$ cat config.mk
export PLATFORM = asap7
export DESIGN_NAME = pc_sequencer
export DESIGN_NICKNAME = d
export VERILOG_FILES = /design/src/rtl/pc_sequencer.sv
export SDC_FILE = /design/constraint.sdc
export NUM_CORES = 1
export LEC_CHECK = 0
export BUFFER_PORTS_ARGS = -buffer_cell BUFx2_ASAP7_75t_R
export CAP_MARGIN = 10
export CORE_ASPECT_RATIO = 1.1
export CORE_MARGIN = 1
export CORE_UTILIZATION = 45
export CORNER = TC
export CTS_CLUSTER_DIAMETER = 15
export DETAILED_ROUTE_END_ITERATION = 6
export PLACE_DENSITY = 0.71
export SETUP_SLACK_MARGIN = 30.0
export SLEW_MARGIN = 20
export SYNTH_ARGS = -nofsm -noshare
export SYNTH_HDL_FRONTEND = slang
export SYNTH_SLANG_ARGS = --single-unit
$ cat constraint.sdc
# times in ps, capacitances in fF
create_clock -name Clk -period 430 [get_ports Clk]
set_input_delay 0 -clock Clk [delete_from_list [all_inputs] [get_ports Clk]]
set_output_delay 0 -clock Clk [all_outputs]
set_load 1 [all_outputs]
$ cat src/rtl/pc_sequencer.sv
// Next-address controller for the 8-bit core: selects the next fetch address,
// owns the hardware return-address stack and handles interrupt entry.
module pc_sequencer #(
  parameter int            AW           = 8,
  parameter int            STACK_DEPTH  = 4,
  parameter logic [AW-1:0] RESET_VECTOR = '0,
  parameter logic [AW-1:0] IRQ_VECTOR   = AW'(4)
) (
  input  logic                         Clk,
  input  logic                         Reset,
  input  logic                         Stall,
  input  logic                         Op_Valid,
  input  logic [2:0]                   Op_Class,
  input  logic [1:0]                   Cond,
  input  logic [2:0]                   Ban_PC,
  input  logic [AW-1:0]                Target,
  input  logic [AW-1:0]                Offset,
  input  logic                         Irq,
  output logic [AW-1:0]                PC,
  output logic [AW-1:0]                PC_save,
  output logic [1:0]                   Sel_PC,
  output logic                         Flush,
  output logic                         Irq_Ack,
  output logic [$clog2(STACK_DEPTH):0] Stack_Depth,
  output logic                         Stack_Err
);

  localparam int IW = $clog2(STACK_DEPTH);
  localparam int SW = IW + 1;

  typedef enum logic {RUN, FLUSH} state_t;

  typedef enum logic [2:0] {
    OP_SEQ    = 3'b000,
    OP_JUMP   = 3'b001,
    OP_BRANCH = 3'b010,
    OP_CALL   = 3'b011,
    OP_RET    = 3'b100,
    OP_SKIP   = 3'b101,
    OP_RETI   = 3'b110,
    OP_RSVD   = 3'b111
  } op_t;

  localparam logic [1:0] SEL_INC   = 2'b00;
  localparam logic [1:0] SEL_ABS   = 2'b01;
  localparam logic [1:0] SEL_REL   = 2'b10;
  localparam logic [1:0] SEL_STACK = 2'b11;

  state_t          state, state_next;
  logic [AW-1:0]   pc_q, pc_next;
  logic [1:0]      sel_q, sel_next;
  logic            ack_q, ack_next;
  logic            irq_en_q, irq_en_next;
  logic            err_q, err_next;
  logic [SW-1:0]   depth_q, depth_next;
  logic [SW-1:0]   depth_dec;
  logic [AW-1:0]   stack_mem [STACK_DEPTH];
  logic [AW-1:0]   stack_top;
  logic            stack_full, stack_empty;
  logic            push_en;
  logic [AW-1:0]   push_data;
  logic            cond_true;
  logic            irq_take;
  op_t             op;
  logic [AW-1:0]   pc_inc;

  assign pc_inc      = pc_q + AW'(1);
  assign depth_dec   = depth_q - SW'(1);
  assign stack_full  = (depth_q == SW'(STACK_DEPTH));
  assign stack_empty = (depth_q == '0);
  assign stack_top   = stack_mem[depth_dec[IW-1:0]];
  assign irq_take    = Irq && irq_en_q && !stack_full;
  assign op          = Op_Valid ? op_t'(Op_Class) : OP_SEQ;

  // Ban_PC is packed {N,C,Z}; Cond=11 is the unconditional case
  always_comb begin
    cond_true = 1'b1;
    case (Cond)
      2'b00:   cond_true = Ban_PC[0];
      2'b01:   cond_true = Ban_PC[1];
      2'b10:   cond_true = Ban_PC[2];
      default: cond_true = 1'b1;
    endcase
  end

  always_comb begin
    state_next  = state;
    pc_next     = pc_q;
    sel_next    = sel_q;
    ack_next    = 1'b0;
    irq_en_next = irq_en_q;
    err_next    = err_q;
    depth_next  = depth_q;
    push_en     = 1'b0;
    push_data   = '0;

    if (!Stall) begin
      case (state)
        FLUSH: state_next = RUN;
        RUN: begin
          // Interrupt pre-empts the op; the interrupted instruction is re-fetched on reti
          if (irq_take) begin
            push_en     = 1'b1;
            push_data   = pc_q;
            depth_next  = depth_q + SW'(1);
            pc_next     = IRQ_VECTOR;
            sel_next    = SEL_ABS;
            irq_en_next = 1'b0;
            ack_next    = 1'b1;
            state_next  = FLUSH;
          end else begin
            pc_next  = pc_inc;
            sel_next = SEL_INC;
            case (op)
              OP_JUMP: begin
                pc_next    = Target;
                sel_next   = SEL_ABS;
                state_next = FLUSH;
              end
              OP_BRANCH: begin
                if (cond_true) begin
                  pc_next    = pc_q + Offset;
                  sel_next   = SEL_REL;
                  state_next = FLUSH;
                end
              end
              OP_CALL: begin
                if (stack_full) begin
                  err_next = 1'b1;
                end else begin
                  push_en    = 1'b1;
                  push_data  = pc_inc;
                  depth_next = depth_q + SW'(1);
                  pc_next    = Target;
                  sel_next   = SEL_ABS;
                  state_next = FLUSH;
                end
              end
              OP_RET, OP_RETI: begin
                if (stack_empty) begin
                  err_next = 1'b1;
                end else begin
                  depth_next = depth_dec;
                  pc_next    = stack_top;
                  sel_next   = SEL_STACK;
                  state_next = FLUSH;
                  if (op == OP_RETI) irq_en_next = 1'b1;
                end
              end
              OP_SKIP: begin
                if (cond_true) pc_next = pc_q + AW'(2);
              end
              default: ;
            endcase
          end
        end
        default: state_next = RUN;
      endcase
    end
  end

  always_ff @(posedge Clk) begin
    if (!Reset) begin
      state    <= RUN;
      pc_q     <= RESET_VECTOR;
      sel_q    <= SEL_INC;
      ack_q    <= 1'b0;
      irq_en_q <= 1'b1;
      err_q    <= 1'b0;
      depth_q  <= '0;
    end else begin
      state    <= state_next;
      pc_q     <= pc_next;
      sel_q    <= sel_next;
      ack_q    <= ack_next;
      irq_en_q <= irq_en_next;
      err_q    <= err_next;
      depth_q  <= depth_next;
    end
  end

  // Entries above the depth pointer are don't-care, so the array needs no reset
  always_ff @(posedge Clk) begin
    if (Reset && push_en) stack_mem[depth_q[IW-1:0]] <= push_data;
  end

  assign PC          = pc_q;
  assign PC_save     = pc_inc;
  assign Sel_PC      = sel_q;
  assign Flush       = (state == FLUSH);
  assign Irq_Ack     = ack_q;
  assign Stack_Depth = depth_q;
  assign Stack_Err   = err_q;

endmodule

# Word level (Yosys, flattened, before mapping)
# Memory sizes are Yosys's and may differ from the RTL's.
# Cells that the tools add are included.
[word_totals] reg_bits=17 output_inout_bits=24 input_bits=29 mem_count=1 wordCells=89 ramBits=32
[classes] bitwise=4 n_mux=42 n_addsub=5 reduce_logical=16 eq_ne=14
[memory_table] name="stack_mem" depth=4 word_bits=8 read_ports=1 rd_ports_with_merged_regs=0 write_ports=1 line="57" text="logic [AW-1:0] stack_mem [STACK_DEPTH];"
[op_table] operator="two-way mux 8 bit" n=10
[op_table] operator="case mux 8 bit (5 select lines)" n=1
[op_table] operator="two-way mux 1 bit" n=18
[op_table] operator="equality test 3 bit, second input constant" n=4
[op_table] operator="two-way mux 3 bit" n=4
[op_table] operator="AND reduction 5 bit" n=2
[op_table] operator="adder 8 x 1 -> 8 bit, second input constant" n=1
[op_table] operator="adder 8 x 2 -> 8 bit, second input constant" n=1
[op_table] operator="adder 8 bit" n=1
[op_table] operator="case mux 2 bit (4 select lines)" n=1
[op_table] operator="equality test 3 x 2 -> 1 bit, second input constant" n=2
[op_table] operator="two-way mux 2 bit" n=3
[op_table] operator="inequality test 3 bit, second input constant" n=2
[op_table] operator="case mux 3 bit (2 select lines)" n=1
[op_table] operator="AND reduction 6 bit" n=1
[op_table] operator="nonzero test 2 bit" n=3
[op_table] operator="inequality test 2 bit, second input constant" n=2
[op_table] operator="NOT 1 bit" n=4
[op_table] operator="case mux 1 bit (2 select lines)" n=2
[op_table] operator="case mux 1 bit (4 select lines)" n=1
[op_table] operator="adder 3 x 1 -> 3 bit, second input constant" n=1
[op_table] operator="equality test 3 x 1 -> 1 bit, second input constant" n=1
[op_table] operator="logical AND 1 bit" n=3
[op_table] operator="zero test 3 bit" n=1
[op_table] operator="other kinds (11)" n=11

# Logic depth before layout (Yosys ltp)
# Gate-level depths: netlist (run 1).
[depth] depth_word=9 mapped_depth=12 depth_no_buf=11

# Worst setup path before layout (run 1)
# No wires, ideal clock.
[synth_timing] path_type="register to register" startpoint="reg pc_q[0] (netlist: PC[0])" endpoint="reg pc_q[7] (netlist: PC[7])" setup_slack_ps=47.6 arrival_ps=376.6 t_required_ps=424.2 setup_ps=5.8 synth_period_minus_slack_ps=382.4 path_buffers=1 stages_incl_launch_ff=13 path_cell_list="DFFHQNx1 BUFx2 INVx1 NAND2x1 FAx1 FAx1 INVx1 MAJx2 AO221x1 NAND2x1 XNOR2x2 AO221x1 AO21x1"
[synth_via] elab_chain_cells=4 elab_cells_between_ends=9 cone_classes="3 x add/sub; 6 x mux"
[synth_lines] item="from (decl)" line="50" text="logic [AW-1:0] pc_q, pc_next;"
[synth_lines] item="from (signal assigned)" line="173" text="pc_q <= pc_next;"
[synth_lines] item="adder 8 x 1 -> 8 bit, or another cell as far along" line="67" text="assign pc_inc = pc_q + AW'(1);"
[synth_lines] item="two-way mux 8 bit (on tied branches)"
[synth_lines] item="case mux 8 bit (5 select lines) (*)" line="114" text="case (op)"
[synth_lines] item="two-way mux 8 bit (*)" line="102" text="if (irq_take) begin"
# Mark *: on every way between the ends. The rest lies on a longest branch, timed or not.
# A chain may end at the register's enable or synchronous reset.

# Worst setup path in the final report (run 1)
[layout_timing] startpoint="reg pc_q[1] (netlist: PC[1])" endpoint="reg pc_q[7] (netlist: PC[7])"
# The elaborated chain is that of the path after synthesis.

==> impl_metrics.tcl, run 1 <==
set metrics [dict create \
    status "finished, final reports clean" \
    r2r_cells 9 \
    vias 3845 \
    skew_ps 5.872 \
    holdPathEnd "Stack_Depth[2]$_SDFFE_PN0P_" \
    grt.overflow.total 0 \
    routabilityCongestion 0.5534 \
    crit_required_ps 490 \
    nets 483 \
    clkLatencyLatePin_ps 61 \
    setup_viol 0 \
    timing.rr.start "PC[1]$_SDFFE_PN0P_" \
    worstPathMaxFanout 7 \
    io-pin-count 53 \
    die_width_um 11.98 \
    drv_slew 0 \
    power_density_nw_per_um2 7304 \
    grt_usage_pct 8.057 \
    drt-initial-drc-count 105 \
    reg2reg_to "PC[7]$_SDFFE_PN0P_" \
    hp-start "Reset" \
    syn_nets 438 \
    cp-end-kind "flop" \
    fin_crit_sh_pct 83.48 \
    crit_path_start_kind "flop" \
    path_class "flop to flop" \
    setup_tns_ps 0 \
    grt_pass1_wl_um 1660 \
    leakagePower_nw 49.33 \
    drc 0 \
    viasPerCell 7.214 \
    first_global_vias 3475 \
    ir_drop_uv 3047 \
    core-area_um2 107.3 \
    postRouteAntennaNets 0 \
    max_clock_freq_ghz 2.786 \
    clkTransAtPathRegs_ps 33 \
    wl_per_cell_um 1.957 \
    dieArea_um2 155.5 \
    max-cap-violations 0 \
    dp_cells 515 \
    slew_headroom_pct 57.18 \
    ys_ff_latch 49 \
    routed_wl_um 1043 \
    period_needed_ps 359.0 \
    r2r_slack_ps 71 \
    hold_path.class "input pin to flop" \
    tightest_slew_ps 137.0 \
    root_buffer "BUFx4" \
    drive_above_1_share_pct 39.07 \
    grt_setup_unrepaired "no" \
    antenna_cells 0 \
    synthCells 407 \
    ys_async_sr_fraction_pct 0 \
    ys_warn_count 1 \
    whs_path_depth 3 \
    htreeDepth 2 \
    avgSynthCellArea_um2 0.1212 \
    chipHeight_um 12.98 \
    clock_sinks 49 \
    cts_buffers 5 \
    syn2layout_area_growth_pct 11.83 \
    hold_viol 0 \
    yosysUniqueCellTypes 40 \
    cts_tree "built" \
    final_cells 533 \
    initial_core_util_pct 45.95 \
    synth_seq_area_share_pct 28.98 \
    post-dp-hpwl_um 797.7 \
    rows 40 \
    syn_area_um2 49.31 \
    yosys_most_used_dff "DFFHQNx1" \
    cp_data_arrival_time_ps 418 \
    cts_setup_buffers 0 \
    cts_buffer_depth 2 \
    io_buffers 52 \
    grt_start_max_net_pins 34 \
    dr.pass1.iters 4 \
]
[worst max-delay path, cell delays in order (launching register included)]
cell and delay (ps):
DFFHQNx1 86, FAx1 47, FAx1 42, INVx1 17, MAJx2 32, AO221x1 32, NAND2x1 16, XNOR2x2 36
AO221x1 27, AO21x1 21
[layout make-up]
| type | count | area [µm²] |
|---|---|---|
| Timing Repair Buffer | 66 | 4.928 |
| Fill cell | 601 | 52.17 |
| Tap cell | 80 | 2.333 |
| Inverter | 43 | 1.881 |
| Clock buffer | 5 | 0.5103 |
| Sequential cell | 49 | 14.29 |
| Clock inverter | 3 | 0.3645 |
| Multi-Input combinational cell | 287 | 30.84 |
[cell usage after synthesis, types with 2 or more instances]
| cell type | instances | share of area, % |
|---|---|---|
| NAND2x1 | 25 | 4.4 |
| BUFx2 | 18 | 2.7 |
| AO22x1 | 9 | 2.4 |
| OA21x2 | 15 | 3.1 |
| OA211x2 | 16 | 3.8 |
| AND4x1 | 4 | 0.83 |
| AO32x1 | 8 | 1.9 |
| OR2x2 | 11 | 2.0 |
| AND3x1 | 11 | 2.0 |
| DFFHQNx1 | 49 | 29 |
| XOR2x2 | 4 | 1.3 |
| AND2x2 | 23 | 4.1 |
| AO21x2 | 4 | 0.83 |
| AO221x1 | 15 | 4.4 |
| BUFx3 | 6 | 1.1 |
| XNOR2x2 | 17 | 5.5 |
| AO222x2 | 2 | 0.71 |
| OAI21x1 | 9 | 2.1 |
| INVx1 | 43 | 3.8 |
| NOR2x1 | 37 | 6.6 |
| BUFx4f | 4 | 0.95 |
| AO21x1 | 47 | 8.3 |
| AOI21x1 | 2 | 0.47 |
| OR3x1 | 8 | 1.4 |
| FAx1 | 2 | 0.83 |
| MAJx2 | 4 | 1.1 |
[report_power, final]
part / internal, mW / switching, mW / leakage [nW]
combinational: 0.0695 / 0.0572 / 37.4
sequential: 0.177 / 0.0188 / 10.9
clock: 0.0267 / 0.0530 / 1.08
[cells by family after synthesis]
kind of cell	count (synthesis)	share of synthesized area, %
AO/OA/AOI/OAI	133	30.31
XOR/XNOR	22	7.185
adder cells (fa/ha/maj)	6	1.892
buffers and inverters	71	8.486
flip-flops	49	28.98
AND/OR/NAND/NOR	126	23.15
[routing by layer]
layer	routed length (µm)	vias to the layer above	global-route usage (%)
M5	31	0	1.983
M3	513	237	16.65
M4	89	40	1.710
M7	0	-	0
M2	407	2073	18.68
M1	-	1495	-
M6	0	0	0
[how the worst max path moves through the flow]
stage                       start            endpoint  slack (ps)  cells after the start
2_1_floorplan  PC[0]$_SDFFE_PN0P_  PC[7]$_SDFFE_PN0P_          48                     12
5_1_grt        PC[1]$_SDFFE_PN0P_  PC[7]$_SDFFE_PN0P_          62                      9
3_5_place_dp   PC[1]$_SDFFE_PN0P_  PC[7]$_SDFFE_PN0P_          79                      9
6_report       PC[1]$_SDFFE_PN0P_  PC[7]$_SDFFE_PN0P_          71                      9
4_1_cts        PC[1]$_SDFFE_PN0P_  PC[7]$_SDFFE_PN0P_          73                      9
3_3_place_gp   PC[1]$_SDFFE_PN0P_  PC[7]$_SDFFE_PN0P_          81                      9
[registers in the layout (all words and copies together), names as in the netlist]
signal       flops
Flush            1
irq_en_q         1
Sel_PC           2
Irq_Ack          1
Stack_Depth      3
PC               8
Stack_Err        1
stack_mem       32
[cell usage in the layout, fill, tap and decap left out, types with 16 or more instances in the layout]
cell type | Yosys | final
BUFx2 | 18 | 62
DFFHQNx1 | 49 | 49
AO21x1 | 47 | 47
INVx1 | 43 | 43
NOR2x1 | 37 | 37
NAND2x1 | 25 | 25
AND2x2 | 23 | 23
XNOR2x2 | 17 | 17
OA211x2 | 16 | 16
[stage by stage]
stage	power (mW)	setup WS [ps]	hold WS, ps	utilization [%]	area, µm²
2_1_floorplan	0.3083	47.56	24.15	-	49.31
3_3_place_gp	0.3259	81.18	43.10	49.89	53.54
3_5_place_dp	0.3269	79.19	44.34	49.89	53.54
4_1_cts	0.4032	73.13	0.6594	51.39	55.14
5_1_grt	0.4149	62.08	2.268	51.39	55.14
6_report	0.4027	71.05	1.656	51.39	55.14
[repair_timing]
action	4_1_cts	5_1_grt
hold endpoints to repair	13	0
gates resized for setup	0	0
hold buffers	10	0
No activity file was read; power rests on OpenSTA's default activity.
==> run 2: changes to the inputs <==
==> constraint.sdc (replaced) <==
# times in ps, capacitances in fF
create_clock -name Clk -period 340 [get_ports Clk]
set_input_delay 0 -clock Clk [delete_from_list [all_inputs] [get_ports Clk]]
set_output_delay 0 -clock Clk [all_outputs]
set_load 1 [all_outputs]
==> impl_metrics.tcl, run 2 (synthesis results as in run 1) <==
set metrics [dict create \
    power_frac_clock_pct 19.3 \
    die_width_um 11.98 \
    chipHeight_um 12.98 \
    slew_headroom_pct 65.73 \
    worstPathMaxFanout 2 \
    io_buffers 52 \
    p_sw_share_pct 31.82 \
    setup_tns_ps 0 \
    seqPwrFrac_pct 47.9 \
    multi_input_area_um2 31.19 \
    pwr-share-comb_pct 32.8 \
    mostFrequentLayoutCells "60 x BUFx2, 47 x AO21x1, 46 x DFFHQNx1" \
    crit_required_ps 400 \
    skew_ps 4.301 \
    grt_start_max_net_pins 29 \
    initial_core_util_pct 45.95 \
    dieArea_um2 155.5 \
    cts_tree "built" \
    core-area_um2 107.3 \
    hp-start "Target[5]" \
    max_clock_freq_ghz 2.947 \
    fin_crit_sh_pct 99.81 \
    root_buffer "BUFx4" \
    crit_path_start_kind "flop" \
    power_switching_uw 164.8 \
    largest_reg_flops 32 \
    drt-initial-drc-count 155 \
    tightest_slew_ps 109.7 \
    path_cells "INVx5, NAND2x2, FAx1, FAx1, INVx1, MAJx2, AO221x1, NAND2x1, XNOR2x2, AO221x1, AO21x1" \
    dr.pass1.iters 4 \
    grt.overflow.total 0 \
    syn2layout_area_growth_pct 18.18 \
    period_needed_ps 339.4 \
    drc 0 \
    intPower_uw 353.0 \
    nets 507 \
    layout.area.seq_um2 14.33 \
    fin_util_pct 54.31 \
    r2r_slack_ps 0.6 \
    ir_drop_uv 3232 \
    status "finished, final reports clean" \
    viasPerCell 6.961 \
    drv_slew 0 \
    postRouteAntennaNets 0 \
    cp.buffers_inverters 2 \
    htreeDepth 2 \
    grt_usage_pct 8.306 \
    grt_pass1_wl_um 1698 \
    routabilityCongestion 0.5351 \
    routed_wl_um 1076 \
    clkTransAtPathRegs_ps 32 \
    leakagePower_nw 54.75 \
    timing.rr.start "PC[0]$_SDFFE_PN0P_" \
    clkLatencyLatePin_ps 61 \
    max-cap-violations 0 \
    setup_viol 0 \
    cp-end-kind "flop" \
    vias 3877 \
    first_global_vias 3529 \
    cts_buffer_depth 2 \
    wl_per_cell_um 1.932 \
    p_total_uw 517.8 \
    post-dp-hpwl_um 795.2 \
    power_density_nw_per_um2 8886 \
    cp_data_arrival_time_ps 399 \
    rows 40 \
    reg2reg_to "PC[7]$_SDFFE_PN0P_" \
    layout_commonest_cell "BUFx2" \
    path_class "flop to flop" \
    clock_sinks 49 \
    grt_setup_unrepaired "yes" \
    holdPathEnd "PC[5]$_SDFFE_PN0P_" \
    hold_path.class "input pin to flop" \
    drive_above_1_share_pct 44.86 \
    fillers 559 \
    io-pin-count 53 \
    r2r_cells 11 \
    critPathMaxStageDelay_ps 71 \
    hold_viol 0 \
    cts_buffers 5 \
    crit_family "adder cells" \
    antenna_cells 0 \
    cp.depth 11 \
    whs_path_depth 4 \
    critical_path.slowest_cell "DFFHQNx1" \
]
==> run 2: cell count changes in the layout (fill, tap and decap cells not counted), sizes merged <==
cell	previous run	this run
INV	46	44
BUF	71	95
CKINVDC	0	2
==> run 2: repair_timing <==
action	in CTS	in global routing
resized for setup	5	7
hold buffers	9	1
setup buffers	4	7
gates cloned	0	1
setup endpoints to repair	20	18
hold endpoints to repair	15	1
pin swaps	7	6
==> run 2: how the worst max path moves through the flow <==
| stage | from | to | slack [ps] |
|---|---|---|---|
| global route | PC[0]$_SDFFE_PN0P_ | PC[7]$_SDFFE_PN0P_ | -9 |
| CTS | PC[0]$_SDFFE_PN0P_ | PC[7]$_SDFFE_PN0P_ | -0.03 |
| floorplan | PC[0]$_SDFFE_PN0P_ | PC[7]$_SDFFE_PN0P_ | -9 |
| detailed placement | PC[0]$_SDFFE_PN0P_ | PC[7]$_SDFFE_PN0P_ | -2 |
| global placement | PC[0]$_SDFFE_PN0P_ | PC[7]$_SDFFE_PN0P_ | 2 |
| finish | PC[0]$_SDFFE_PN0P_ | PC[7]$_SDFFE_PN0P_ | 0.6 |
==> run 2: final cells by class <==
type / instances / share of cell area (%)
Timing Repair Buffer: 90 / 12.33
Clock buffer: 5 / 0.8757
Clock inverter: 3 / 1.301
Inverter: 43 / 3.378
Sequential cell: 49 / 24.59
Tap cell: 80 / 4.003
Multi-Input combinational cell: 287 / 53.52
==> run 2: layer usage <==
layer	track usage, %	wire length [µm]	up-vias
M3	17.94	549	237
M5	2.359	35	0
M6	0	0	0
M4	2.238	81	40
M7	0	0	-
M1	-	-	1541
M2	17.68	408	2059
==> run 2: worst register-to-register path: stages (launching register included) <==
cell and delay, ps:
DFFHQNx1 71, INVx5 12, NAND2x2 12, FAx1 27, FAx1 37, INVx1 16
MAJx2 32, AO221x1 32, NAND2x1 15, XNOR2x2 36, AO221x1 28, AO21x1 20
==> run 2: power groups by stage <==
| stage | combinational (mW) | clock, mW | sequential [mW] |
|---|---|---|---|
| floorplan | 0.138 | 0 | 0.253 |
| finish | 0.170 | 0.0997 | 0.248 |
| global route | 0.178 | 0.106 | 0.251 |
| global placement | 0.159 | 0 | 0.256 |
| CTS | 0.165 | 0.101 | 0.249 |
| detailed placement | 0.160 | 0 | 0.256 |
==> run 2: per-stage QoR <==
step	setup WS, ps	area, µm²	instances	hold WS, ps
CTS	-0.02634	57.18	548	0.3830
global placement	2.276	54.84	527	42.72
detailed placement	-1.847	54.84	527	42.42
finish	0.6489	58.28	557	2.306
floorplan	-9.099	49.57	407	24.15
global route	-9.287	58.28	557	0.4843
